[src/rtl/mem_responder_pkg.sv]
// Shared definitions for the memory-side responder.
//   memState_t     : responder FSM states
//   MEM_DIR_*      : MemDir encoding (1 = read from SRAM, 0 = write to SRAM)
//   WAIT_MAX       : largest legal WAIT_STATES value
//   COUNT_W        : width of the wait-state counter
package mem_pkg;

   typedef enum logic [2:0] {
      IDLE,
      SETUP,
      STROBE,
      HOLD,
      ACK
   } memState_t;

   localparam logic MEM_DIR_READ  = 1'b1;
   localparam logic MEM_DIR_WRITE = 1'b0;
   localparam int   WAIT_MAX      = 15;
   localparam int   COUNT_W       = 4;

endpackage

[src/rtl/mem_responder_if.sv]
// MEMDATA-side request/ready handshake between the memory bridge and the
// responder.
//   MemReq/MemDir/MemAddr/MemData_In     : driven by the initiator (master)
//   MemData_Out/MemData_OE/MemReady/MemBusy : driven by the responder (slave)
interface mem_responder_if;

   logic        MemReq;
   logic        MemDir;
   logic [15:0] MemAddr;
   logic [7:0]  MemData_In;
   logic [7:0]  MemData_Out;
   logic        MemData_OE;
   logic        MemReady;
   logic        MemBusy;

   modport master (
      output MemReq, MemDir, MemAddr, MemData_In,
      input  MemData_Out, MemData_OE, MemReady, MemBusy
   );

   modport slave (
      input  MemReq, MemDir, MemAddr, MemData_In,
      output MemData_Out, MemData_OE, MemReady, MemBusy
   );

endinterface

[src/rtl/mem_responder_wait_timer.sv]
// Loadable 4-bit down-counter that times the SRAM strobe phase.
//   clk, reset : clock and synchronous active-high reset
//   load       : load loadValue (has priority over dec)
//   loadValue  : wait-state count to load
//   dec        : decrement by one; holds at zero instead of wrapping
//   isZero     : count is zero
module mem_wait_timer
   import mem_pkg::*;
(
   input  logic               clk,
   input  logic               reset,
   input  logic               load,
   input  logic [COUNT_W-1:0] loadValue,
   input  logic               dec,
   output logic               isZero
);

   logic [COUNT_W-1:0] count;

   always_ff @(posedge clk) begin
      if (reset) begin
         count <= '0;
      end else if (load) begin
         count <= loadValue;
      end else if (dec && (count != '0)) begin
         count <= count - 1'b1;
      end
   end

   assign isZero = (count == '0);

endmodule

[src/rtl/mem_responder.sv]
// Memory-side responder: converts the four-phase MemReq/MemReady handshake
// into sequenced asynchronous SRAM strobes with WAIT_STATES extra strobe
// cycles, and returns read data toward MEMDATA.
//   Clk, Reset   : clock, synchronous active-high reset
//   memBus       : MEMDATA-side handshake (slave modport)
//   SramAddr     : latched SRAM address
//   SramData_In  : SRAM data pins, read side
//   SramData_Out : latched SRAM write data
//   SramData_OE  : SRAM data driver enable (write cycles only)
//   Sram_CE_n, Sram_OE_n, Sram_WE_n : active-low SRAM strobes
module mem_responder
   import mem_pkg::*;
#(
   parameter int WAIT_STATES = 1
)
(
   input  logic             Clk,
   input  logic             Reset,
   mem_responder_if.slave   memBus,
   output logic [15:0]      SramAddr,
   input  logic [7:0]       SramData_In,
   output logic [7:0]       SramData_Out,
   output logic             SramData_OE,
   output logic             Sram_CE_n,
   output logic             Sram_OE_n,
   output logic             Sram_WE_n
);

   if ((WAIT_STATES < 0) || (WAIT_STATES > WAIT_MAX)) begin : gBadWaitStates
      $error("mem_responder: WAIT_STATES must be in 0..15");
   end

   localparam logic [COUNT_W-1:0] WAIT_LOAD = COUNT_W'(WAIT_STATES);

   memState_t  state;
   memState_t  nextState;
   logic       dirLatch;
   logic [7:0] readLatch;
   logic       timerLoad;
   logic       timerDec;
   logic       timerZero;
   logic       isRead;
   logic       sramActive;

   mem_wait_timer waitTimer (
      .clk       (Clk),
      .reset     (Reset),
      .load      (timerLoad),
      .loadValue (WAIT_LOAD),
      .dec       (timerDec),
      .isZero    (timerZero)
   );

   always_ff @(posedge Clk) begin
      if (Reset) begin
         state <= IDLE;
      end else begin
         state <= nextState;
      end
   end

   // Request fields are captured only on acceptance, so initiator changes
   // later in the cycle cannot disturb the SRAM side.
   always_ff @(posedge Clk) begin
      if (Reset) begin
         dirLatch     <= MEM_DIR_WRITE;
         SramAddr     <= '0;
         SramData_Out <= '0;
         readLatch    <= '0;
      end else begin
         if ((state == IDLE) && memBus.MemReq) begin
            dirLatch     <= memBus.MemDir;
            SramAddr     <= memBus.MemAddr;
            SramData_Out <= memBus.MemData_In;
         end
         // Sample on the last strobe edge while Sram_OE_n is still low.
         if ((state == STROBE) && timerZero && (dirLatch == MEM_DIR_READ)) begin
            readLatch <= SramData_In;
         end
      end
   end

   always_comb begin
      nextState          = state;
      timerLoad          = 1'b0;
      timerDec           = 1'b0;
      isRead             = (dirLatch == MEM_DIR_READ);
      sramActive         = 1'b0;
      Sram_CE_n          = 1'b1;
      Sram_OE_n          = 1'b1;
      Sram_WE_n          = 1'b1;
      SramData_OE        = 1'b0;
      memBus.MemReady    = 1'b0;
      memBus.MemBusy     = 1'b1;
      memBus.MemData_OE  = 1'b0;
      memBus.MemData_Out = readLatch;

      unique case (state)
         IDLE: begin
            memBus.MemBusy = 1'b0;
            if (memBus.MemReq) begin
               nextState = SETUP;
            end
         end
         SETUP: begin
            sramActive = 1'b1;
            timerLoad  = 1'b1;
            nextState  = STROBE;
         end
         STROBE: begin
            sramActive = 1'b1;
            timerDec   = 1'b1;
            Sram_OE_n  = !isRead;
            Sram_WE_n  = isRead;
            if (timerZero) begin
               nextState = HOLD;
            end
         end
         HOLD: begin
            sramActive = 1'b1;
            nextState  = ACK;
         end
         ACK: begin
            memBus.MemReady   = 1'b1;
            memBus.MemData_OE = isRead;
            if (!memBus.MemReq) begin
               nextState = IDLE;
            end
         end
         default: begin
            nextState = IDLE;
         end
      endcase

      if (sramActive) begin
         Sram_CE_n   = 1'b0;
         SramData_OE = !isRead;
      end
   end

endmodule

[src/flat_wrapper.sv]
// flat-port wrapper written by rule: the top's interface ports become plain ports
module mem_responder_flat import mem_pkg::*;
#(
   parameter int WAIT_STATES = 1
)
  (Clk, Reset, SramAddr, SramData_In, SramData_Out, SramData_OE, Sram_CE_n, Sram_OE_n, Sram_WE_n, memBus_MemReq, memBus_MemDir, memBus_MemAddr, memBus_MemData_In, memBus_MemData_Out, memBus_MemData_OE, memBus_MemReady, memBus_MemBusy);
  mem_responder_if memBus_i ();
  input  logic Clk;
  input  logic Reset;
  output logic [15:0] SramAddr;
  input  logic [7:0] SramData_In;
  output logic [7:0] SramData_Out;
  output logic SramData_OE;
  output logic Sram_CE_n;
  output logic Sram_OE_n;
  output logic Sram_WE_n;
  input wire logic [$bits(memBus_i.MemReq)-1:0] memBus_MemReq;
  input wire logic [$bits(memBus_i.MemDir)-1:0] memBus_MemDir;
  input wire logic [$bits(memBus_i.MemAddr)-1:0] memBus_MemAddr;
  input wire logic [$bits(memBus_i.MemData_In)-1:0] memBus_MemData_In;
  output wire logic [$bits(memBus_i.MemData_Out)-1:0] memBus_MemData_Out;
  output wire logic [$bits(memBus_i.MemData_OE)-1:0] memBus_MemData_OE;
  output wire logic [$bits(memBus_i.MemReady)-1:0] memBus_MemReady;
  output wire logic [$bits(memBus_i.MemBusy)-1:0] memBus_MemBusy;
  assign memBus_i.MemReq = memBus_MemReq;
  assign memBus_i.MemDir = memBus_MemDir;
  assign memBus_i.MemAddr = memBus_MemAddr;
  assign memBus_i.MemData_In = memBus_MemData_In;
  assign memBus_MemData_Out = memBus_i.MemData_Out;
  assign memBus_MemData_OE = memBus_i.MemData_OE;
  assign memBus_MemReady = memBus_i.MemReady;
  assign memBus_MemBusy = memBus_i.MemBusy;
  mem_responder #(.WAIT_STATES(WAIT_STATES)) u_core (.Clk(Clk), .Reset(Reset), .memBus(memBus_i), .SramAddr(SramAddr), .SramData_In(SramData_In), .SramData_Out(SramData_Out), .SramData_OE(SramData_OE), .Sram_CE_n(Sram_CE_n), .Sram_OE_n(Sram_OE_n), .Sram_WE_n(Sram_WE_n));
endmodule
[config.mk]
export PLATFORM = ihp-sg13g2
export DESIGN_NAME = mem_responder_flat
export DESIGN_NICKNAME = d
export VERILOG_FILES = /design/src/rtl/mem_responder_pkg.sv /design/src/rtl/mem_responder_if.sv /design/src/rtl/mem_responder_wait_timer.sv /design/src/rtl/mem_responder.sv /design/src/flat_wrapper.sv
export SDC_FILE = /design/constraint.sdc
export NUM_CORES = 1
export LEC_CHECK = 0
export ABC_AREA = 1
export ABC_CLOCK_PERIOD_IN_PS = 1000
export BUFFER_PORTS_ARGS = -buffer_cell sg13g2_buf_4
export CAP_MARGIN = 20
export CORE_MARGIN = 24
export CORE_UTILIZATION = 45
export DETAILED_ROUTE_END_ITERATION = 12
export PLACE_DENSITY = 0.74
export SYNTH_ARGS = -nofsm -noshare
export SYNTH_HDL_FRONTEND = slang
export SYNTH_SLANG_ARGS = --single-unit
[constraint.sdc]
create_clock -name Clk -period 1 [get_ports Clk]
set_input_delay 0.2 -clock Clk [delete_from_list [all_inputs] [get_ports Clk]]
set_output_delay 0.2 -clock Clk [all_outputs]
set_load 0.02 [all_outputs]
=== After elaboration in Yosys (flattened, before gate mapping) ===
Index checks and enable logic that the tools add are counted.
Widths: inputs -> output; s select.

* Eq/ne operators: 7
* Reduce and logical (&&, ||, !) cells: 12
* $add $sub $neg: 1
* Multiplexer cells: 16

{| class="wikitable"
|+ Operator list
! kind !! count
|-
| $pmux 3 s5 || 1
|-
| $mux 1 || 12
|-
| $mux 3 || 3
|-
| $eq 3x2->1 const B || 2
|-
| $logic_and 1x1->1 || 4
|-
| $logic_not 4->1 || 1
|-
| $ne 2x2->1 const B || 2
|-
| $reduce_bool 4->1 || 1
|-
| $sub 4x1->4 const B || 1
|-
| $eq 3x1->1 const B || 1
|-
| $eq 3x3->1 const B || 1
|-
| $logic_not 3->1 || 1
|-
| $reduce_and 3->1 || 1
|-
| $reduce_or 3->1 || 1
|-
| $ne 2x1->1 const B || 1
|-
| $reduce_bool 2->1 || 1
|-
| $reduce_or 2->1 || 1
|-
| $logic_not 1->1 || 1
|}

* Bits of input ports: 36
* Output and inout port bits: 39
* Logic and storage cells: 43
* Bits in registers: 40

=== Logic depth before layout (Yosys ltp) ===
Gate-level depths: netlist (run 1).

* Word-level depth: 5
* Depth in mapped cells: 7
* Mapped depth without buffers: 7

=== Cells and area by module ===
Synthesis (run 1) repeated with hierarchy kept, for this count alone.

* Cells, all modules: 236
* Area, all modules: 3692.3 um^2

{| class="wikitable"
|+ Modules (own cells, without submodules)
! module !! area an instance (um^2) !! cells an instance !! instances !! sequential area each (um^2)
|-
| mem_responder || 3233.3 || 201 || 1 || 1763.6
|-
| mem_wait_timer || 459.0 || 35 || 1 || 196.0
|}

=== Worst setup path before layout (run 1) ===
No wires, ideal clock.

* Path kind: reg2out
* Start: register u_core.state[0]
* End: output Sram_OE_n
* Setup slack: 0.107 ns
* Buffers on the path: 1
* Arrival: 0.693 ns
* Data required time: 0.800 ns
* Stages on the path, launching flop included: 6
* Cells stage by stage: dfrbpq_1 > nor2_2 > nand2_2 > nor2_2 > buf_8 > inv_1

* Word-level cells in the longest chain between the ends: 2

{| class="wikitable"
|+ Ends and longest elaborated chain
! element !! line !! RTL
|-
| start, declared || mem_responder.sv:35 || <nowiki>memState_t state;</nowiki>
|-
| start signal, assigned || mem_responder.sv:58 || <nowiki>state <= nextState;</nowiki>
|-
| $eq 3x2->1 || mem_responder.sv:98 || <nowiki>unique case (state)</nowiki>
|-
| $mux 1 || mem_responder.sv:98 ||
|-
| end, declared || flat_wrapper.sv:15 || <nowiki>output logic Sram_OE_n;</nowiki>
|}

No other way between the ends.

=== Worst setup path after layout (run 1) ===
* Start: register u_core.state[0]
* End: register u_core.dirLatch

* Word-level cells in the longest chain between the ends: 2

{| class="wikitable"
|+ Ends and longest elaborated chain
! element !! line !! RTL
|-
| $logic_not 3->1 || mem_responder.sv:71 || <nowiki>if ((state == IDLE) && memBus.MemReq) begin</nowiki>
|-
| $logic_and 1x1->1 || mem_responder.sv:71 ||
|-
| end signal, assigned || mem_responder.sv:72 || <nowiki>dirLatch <= memBus.MemDir;</nowiki>
|-
| end, declared || mem_responder.sv:37 || <nowiki>logic dirLatch;</nowiki>
|}

No other way between the ends.
A chain may end at the register's enable or synchronous reset.

==> impl_summary.txt, run 1 <==
----------------------------------------------------
[Clock network]
  Root buffer selected by CTS ... sg13g2_buf_4
  Clock network latency to the later pin of the worst-skew pair ... 220 ps
  TritonCTS clock tree ... done
  Hold bufs inserted after CTS ... 0
  Number of clock sinks ... 40
  Clock transition at the register clock pins on the worst setup and hold paths after CTS ... 40 ps
  Longest Clk Path Bufs ... 2
  H-tree lvl count ... 3
  Number of CTS-inserted buffers ... 9

[Synthesis]
  Number of distinct library cells after synthesis ... 20
  Share of Yosys cell area claimed by the top area cell type ... 57.7%
  Syn. warnings ... 1
  Number of instances in the synthesized netlist ... 218
  Proportion of synthesized chip area in sequential cells ... 57.7%
  Synth top area cells ... sg13g2_dfrbpq_1 58%, sg13g2_a21oi_1 9.6%, sg13g2_o21ai_1 6.9%
  Mean post-synth cell area ... 15.6 um2
  Library cell with the largest summed area after synthesis ... sg13g2_dfrbpq_1
  Post-Syn Area ... 0.00339 mm2
  Register bit count reported by yosys ... 40

[Worst setup path]
  CP arrival ... 1190 ps
  CP startpoint kind ... flip-flop
  Required time of the critical path ... 1100 ps
  Worst setup EP type ... flip-flop
  Critical path class ... flip-flop to flip-flop
  Maximum fanout along the worst path ... 7

[Global route]
  Total congestion overflow ... 0
  First-pass GRT wire length ... 11,000 um
  Maximum number of pins on one net before global-route repair ... 9
  Antenna violations before repair ... 0
  Overall global routing resource usage ... 5.64%
  Vias in the first global route ... 1,739

[Routing]
  Highest routed metal layer ... Metal4
  DRC viols ... 0
  WL Metal4 ... 224 um
  Metal2 Routed Length ... 4150 um
  DR iter-0 viols ... 79
  Total via count in the routed design ... 1,756
  Drt wl/cell ... 21.0 um
  Vias/cell ... 4.68
  Detailed Route WL ... 7890 um
  Amount of wire on Metal3 after detailed routing ... 3520 um
  Initial DRT Pass Iterations ... 4
  Post-route antenna net violation count ... 0

[Floorplanning]
  Tap cell instance count ... 0
  Full die area ... 0.0182 mm2
  Number of placement rows ... 22
  Ports ... 75
  Width of the die ... 135 um
  Height of the die ... 135 um
  Core outline area ... 0.00719 mm2
  Initial Util ... 47.2%

[Pwr]
  Worst VDD drop ... 5.37 mV
  Power density over the cells ... 705 mW/mm2
  Standby leakage power ... 0.149 uW

[STA]
  Tightest slew margin relative to the limit ... 93.9%
  Max-fanout violation count ... 0
  Top achievable clock speed ... 913 MHz
  Final setup violation count ... 27
  Number of max-slew violations in the final report ... 0
  Number of endpoints with negative hold slack in the final report ... 0
  Post-route fraction of the period consumed by the critical path ... 110%
  Worst-Margin Slew ... 153 ps
  Fin Clk Skew ... 4.91 ps
  RSZ-0062 raised after global routing ... true
  Worst setup margin ... -95.5 ps
  Shortest period the worst path allows ... 1100 ps

[Layout]
  Number of nets at the end of the flow ... 413
  Final cell count without fillers ... 375
  Ratio of cells with drive above 1 in the final layout ... 33.9%
  Layout filler cell count ... 332
  Diodes inserted ... 0
  Relative area change from synthesis to final layout ... 62.9%
  Area of the multi-input gates ... 0.00110 mm2
  Post-route cell area ... 0.00553 mm2
  Storage element area ... 0.00196 mm2

[Placement]
  HPWL reported at the end of detailed placement ... 6020 um
  I/O Buffers ... 74
  Area after DPL ... 0.00485 mm2
  Final estimated routing congestion in global placement ... 0.525
  Post-Place Cells ... 343

[Min path]
  Type of the most critical hold path ... input pin to flip-flop

[Status]
  Run status ... finished, violations left
  Violated checks ... setup timing

[Flow run]
  Number of maximum-capacitance violations ... 0

----------------------------------------------------
## registers in the layout, summed over array words and instances, names as in the netlist
name	cells
u_core.memBus.MemData_Out	8
u_core.state	3
u_core.SramData_Out	8
u_core.waitTimer.count	4
u_core.SramAddr	16
u_core.dirLatch	1
## routing by layer
metal	vias to the layer above	GRT usage, %
Metal1	996	-
Metal2	720	13.7
Metal3	40	9.31
Metal4	0	0
Metal5	-	0
## worst max-delay path, stage by stage, from the launching register on
cell,delay (ps)
sg13g2_dfrbpq_2,190
sg13g2_nor2_2,90
sg13g2_buf_2,100
sg13g2_nand3_1,130
sg13g2_buf_8,140
sg13g2_buf_2,90
sg13g2_buf_8,70
sg13g2_o21ai_1,100
sg13g2_a21oi_1,60
## synth_stat cells
| master | instances |
|---|---|
| sg13g2_nor3_1 | 1 |
| sg13g2_nand2_2 | 1 |
| sg13g2_a21oi_1 | 36 |
| sg13g2_inv_2 | 1 |
| sg13g2_inv_1 | 43 |
| sg13g2_nor2_1 | 17 |
| sg13g2_o21ai_1 | 26 |
| sg13g2_nand2_1 | 18 |
| sg13g2_buf_4 | 1 |
| sg13g2_nor2_2 | 2 |
| sg13g2_nor2b_1 | 3 |
| sg13g2_buf_2 | 3 |
| sg13g2_buf_8 | 2 |
| sg13g2_dfrbpq_1 | 40 |
| sg13g2_nand4_1 | 1 |
| sg13g2_nand3_1 | 13 |
| sg13g2_a21oi_2 | 2 |
| sg13g2_tiehi | 1 |
| sg13g2_nand2b_1 | 2 |
| sg13g2_buf_1 | 5 |
## layout by cell type (no fill, tap or decap), drive strengths merged
master / count
nand2b: 2
buf: 129
a21oi: 38
nor2b: 3
o21ai: 26
dfrbpq: 40
nand2: 19
nand3: 13
nor2: 19
nand4: 1
nor3: 1
inv: 44
tiehi: 40
## cells by family (layout without fill, tap and decap cells)
family / count (synthesis) / after routing / share of synthesized area [%]
flops: 40 / 40 / 57.7
buf+inv: 55 / 173 / 10.8
simple gates: 58 / 58 / 13.8
other cells: 1 / 40 / 0.214
compound gates: 64 / 64 / 17.4
## layout make-up
cell class,instances,area share [%]
sequential,40,35.5
timing repair buffer,120,32.4
multi-input combinational,122,19.9
tie,40,5.25
inverter,44,4.53
clock buffer,9,2.36
## worst paths after layout
path	endpoint	from	depth (start not counted)	slack [ps]
hold reg to reg	u_core.memBus.MemData_Out[6]	u_core.memBus.MemData_Out[6]	2	290
setup / recovery	u_core.dirLatch	u_core.state[0]	8	-100
setup reg to reg	u_core.dirLatch	u_core.state[0]	8	-100
hold / removal	u_core.waitTimer.count[0]	Reset	2	120
## stage by stage
| step | setup TNS [ps] | worst slack [ps] | power [uW] | utilization, % | hold slack, ps |
|---|---|---|---|---|---|
| after floorplan | 0 | 107 | 2690 | - | 253 |
| after global placement | 0 | 78.4 | 3020 | 67.5 | 275 |
| after detailed placement | 0 | 36.0 | 3030 | 67.5 | 280 |
| after CTS | -315 | -50.9 | 3730 | 71.3 | 114 |
| after global routing | -2380 | -154 | 4050 | 77.0 | 112 |
| final | -1060 | -95.5 | 3900 | 77.0 | 121 |
## repair_timing
| item | CTS | global route |
|---|---|---|
| resized for setup | 16 | 36 |
| pin swaps | 5 | 8 |
| setup buffers | 10 | 17 |
| endpoints found under the setup margin | 6 | 34 |
## power by group
group          switching [uW]  total, uW  internal (uW)
clock network             347        677            330
logic                     373        843            470
registers                48.3       2380           2330
total                     768       3900           3130
(Power assumes the default switching activity.)
==> inputs of run 2 (changes only) <==
--- a/config.mk
+++ b/config.mk
@@ -13,6 +13,8 @@
 export CORE_UTILIZATION = 45
 export DETAILED_ROUTE_END_ITERATION = 12
 export PLACE_DENSITY = 0.74
+export SETUP_SLACK_MARGIN = 0.2
 export SYNTH_ARGS = -nofsm -noshare
 export SYNTH_HDL_FRONTEND = slang
 export SYNTH_SLANG_ARGS = --single-unit
+export TNS_END_PERCENT = 100
==> impl_summary.txt, run 2 (synthesized netlist as in run 1, its figures left out) <==
----------------------------------------------------
[Status]
  Run status ... finished, violations left
  Violated checks ... setup timing

[Worst setup path]
  Slowest cell on the critical path ... sg13g2_dfrbpq_2
  CP startpoint kind ... flip-flop
  First element of the critical path ... u_core.state[0]
  Reg2reg setup slack ... -10 ps (+90 ps)
  Crit Reg-Reg Endpoint ... u_core.memBus.MemData_Out[1]
  Cell breakdown of the critical path ... nor2_2 -> nand2_2 -> buf_8 -> inv_8 -> nand2_2 -> buf_4
  Logic depth of the worst path, buffers included ... 6 (-2)
  Largest delay share family, worst path ... buffers and inverters
  Stage delay of the slowest cell on the critical path ... 200 ps (about the same)
  Critical path class ... flip-flop to primary output
  Worst Setup EP ... Sram_WE_n
  Reg2reg path depth ... 9 (+1)
  Worst setup EP type ... primary output
  CP arrival ... 840 ps (-350 ps)
  Maximum fanout along the worst path ... 3 (-4)
  Required time of the critical path ... 800 ps (-300 ps)
  Launch point of the worst reg-to-reg path ... u_core.state[0]
  Cell occurring most often along the worst timing path ... sg13g2_nand2_2
  Buf+Inv Stages, Crit Path ... 3 (-1)

[Floorplanning]
  Core outline area ... 0.00719 mm2 (unchanged)
  Number of placement rows ... 22 (unchanged)
  Width of the die ... 135 um (unchanged)
  Initial Util ... 47.2% (unchanged)
  Height of the die ... 135 um (unchanged)
  Full die area ... 0.0182 mm2 (unchanged)
  Ports ... 75 (unchanged)
  Tap cell instance count ... 0 (unchanged)

[STA]
  Post-Route Setup TNS ... -87.8 ps (+971 ps)
  Post-route fraction of the period consumed by the critical path ... 104% (-5.4 points)
  Max-fanout violation count ... 0 (unchanged)
  Top achievable clock speed ... 961 MHz (+5.2%)
  Number of max-slew violations in the final report ... 0 (unchanged)
  Shortest period the worst path allows ... 1040 ps (-54.4 ps)
  Worst setup margin ... -41.1 ps (+54.4 ps)
  Tightest slew margin relative to the limit ... 93.5% (-0.43 points)
  RSZ-0062 raised after global routing ... true
  Number of endpoints with negative hold slack in the final report ... 0 (unchanged)
  Worst-Margin Slew ... 163 ps (+10.7 ps)
  Final setup violation count ... 5 (-81%)
  Fin Clk Skew ... 4.52 ps (-0.398 ps)

[Layout]
  Layout filler cell count ... 333 (+0.30%)
  Relative area change from synthesis to final layout ... 57.4%
  Diodes inserted ... 0 (unchanged)
  Number of nets at the end of the flow ... 404 (-2.2%)
  Most frequent standard cell in the layout excluding fill and tap cells ... sg13g2_buf_4
  Commonest non-fill, non-tap cells in the layout ... 87 x sg13g2_buf_4, 40 x sg13g2_inv_1, 40 x sg13g2_tiehi, 36 x sg13g2_dfrbpq_1, 34 x sg13g2_a21oi_1
  Post-route cell area ... 0.00534 mm2 (-3.4%)
  Number of flip-flops under the largest register name ... 16 (unchanged)
  Ratio of cells with drive above 1 in the final layout ... 33.5% (-0.35 points)
  Register with the most flip-flops ... u_core.SramAddr

[Pwr]
  Standby leakage power ... 0.157 uW (+5.4%)
  Worst VDD drop ... 8.83 mV (+64%)
  Power density over the cells ... 722 mW/mm2 (+2.5%)

[Global route]
  First-pass GRT wire length ... 11,900 um (+8.0%)
  Antenna violations before repair ... 0 (unchanged)
  Vias in the first global route ... 1,858 (+6.8%)
  Overall global routing resource usage ... 6.20% (+0.56 points)
  Maximum number of pins on one net before global-route repair ... 9 (unchanged)
  Total congestion overflow ... 0 (unchanged)

[Routing]
  Detailed Route WL ... 7870 um (-0.27%)
  Vias/cell ... 4.82 (+3.0%)
  Total via count in the routed design ... 1,799 (+2.4%)
  Initial DRT Pass Iterations ... 4 (unchanged)
  DRC viols ... 0 (unchanged)
  DR iter-0 viols ... 128 (+62%)
  Drt wl/cell ... 21.1 um (+0.27%)
  Metal2 Routed Length ... 4280 um (+3.1%)
  Post-route antenna net violation count ... 0 (unchanged)
  WL Metal4 ... 157 um (-30%)
  Amount of wire on Metal3 after detailed routing ... 3430 um (-2.4%)

[Min path]
  Worst min-delay path startpoint ... Reset
  Type of the most critical hold path ... input pin to flip-flop

[Clock network]
  Clock network latency to the later pin of the worst-skew pair ... 230 ps (about the same)
  Number of clock sinks ... 40 (unchanged)
  TritonCTS clock tree ... done
  Clock transition at the register clock pins on the worst setup and hold paths after CTS ... 40 ps (about the same)
  Number of CTS-inserted buffers ... 9 (unchanged)
  Root buffer selected by CTS ... sg13g2_buf_4
  H-tree lvl count ... 3 (unchanged)
  Longest Clk Path Bufs ... 2 (unchanged)

[Placement]
  Final estimated routing congestion in global placement ... 0.536 (+2.1%)
  Area after DPL ... 0.00481 mm2 (-0.71%)
  HPWL reported at the end of detailed placement ... 6120 um (+1.6%)
  I/O Buffers ... 74 (unchanged)

[Flow run]
  Number of maximum-capacitance violations ... 0 (unchanged)

----------------------------------------------------
==> run 2: what timing repair did <==
action | in CTS | in global routing
setup endpoints to repair | 45 | 47
setup buffers | 13 | 2
gates resized for setup | 25 | 14
hold buffers | 0 | 0
pin swaps | 5 | 7
hold endpoints to repair | 0 | 0
==> run 2: layout make-up <==
class / count / area (um2) / share of cell area, %
Timing Repair Buffer: 111 / 1530 / 28.7
Tie cell: 40 / 290 / 5.43
Inverter: 44 / 261 / 4.89
Sequential cell: 40 / 1970 / 36.8
Multi-Input combinational cell: 122 / 1110 / 20.7
Clock buffer: 16 / 181 / 3.40
==> run 2: worst register-to-register path, stage by stage (launching register included) <==
cell and delay, ps:
sg13g2_dfrbpq_2 200, sg13g2_nor2_2 80, sg13g2_nand2_2 80, sg13g2_nor2_2 100
sg13g2_buf_2 110, sg13g2_buf_8 80, sg13g2_buf_8 70, sg13g2_nand3_1 80
sg13g2_nand2_1 50, sg13g2_nor2_1 40
==> run 2: stage by stage <==
stage / util, % / worst slack (ps) / power (uW) / hold WS (ps) / instances
2_1_floorplan: - / 142 / 2700 / 253 / 257
3_3_place_gp: 67.0 / 79.4 / 3000 / 271 / 342
3_5_place_dp: 67.0 / 34.2 / 3020 / 275 / 342
4_1_cts: 72.7 / -53.0 / 3860 / 109 / 371
5_1_grt: 74.4 / -107 / 4020 / 88.3 / 373
6_report: 74.4 / -41.1 / 3860 / 114 / 373
==> run 2: where the power goes <==
part           internal (uW)  switching (uW)
clock network            408             390
logic                    337             345
registers               2330            50.1
==> run 2: per-layer routing <==
| metal | part of all wire (%) | vias to the layer above | GRT usage, % |
|---|---|---|---|
| Metal1 | - | 987 | - |
| Metal5 | 0 | - | 0 |
| Metal4 | 2.0 | 0 | 0.232 |
| Metal3 | 44 | 35 | 9.75 |
| Metal2 | 54 | 777 | 15.5 |
==> run 2: how the worst min path moves through the flow <==
stage | slack, ps | cells after the start | end
6_report | 110 | 2 | u_core.state[1]
5_1_grt | 90 | 2 | u_core.state[1]
2_1_floorplan | 250 | 1 | u_core.state[2]
4_1_cts | 110 | 2 | u_core.state[2]
3_5_place_dp | 270 | 2 | u_core.memBus.MemData_Out[7]
3_3_place_gp | 270 | 2 | u_core.memBus.MemData_Out[7]
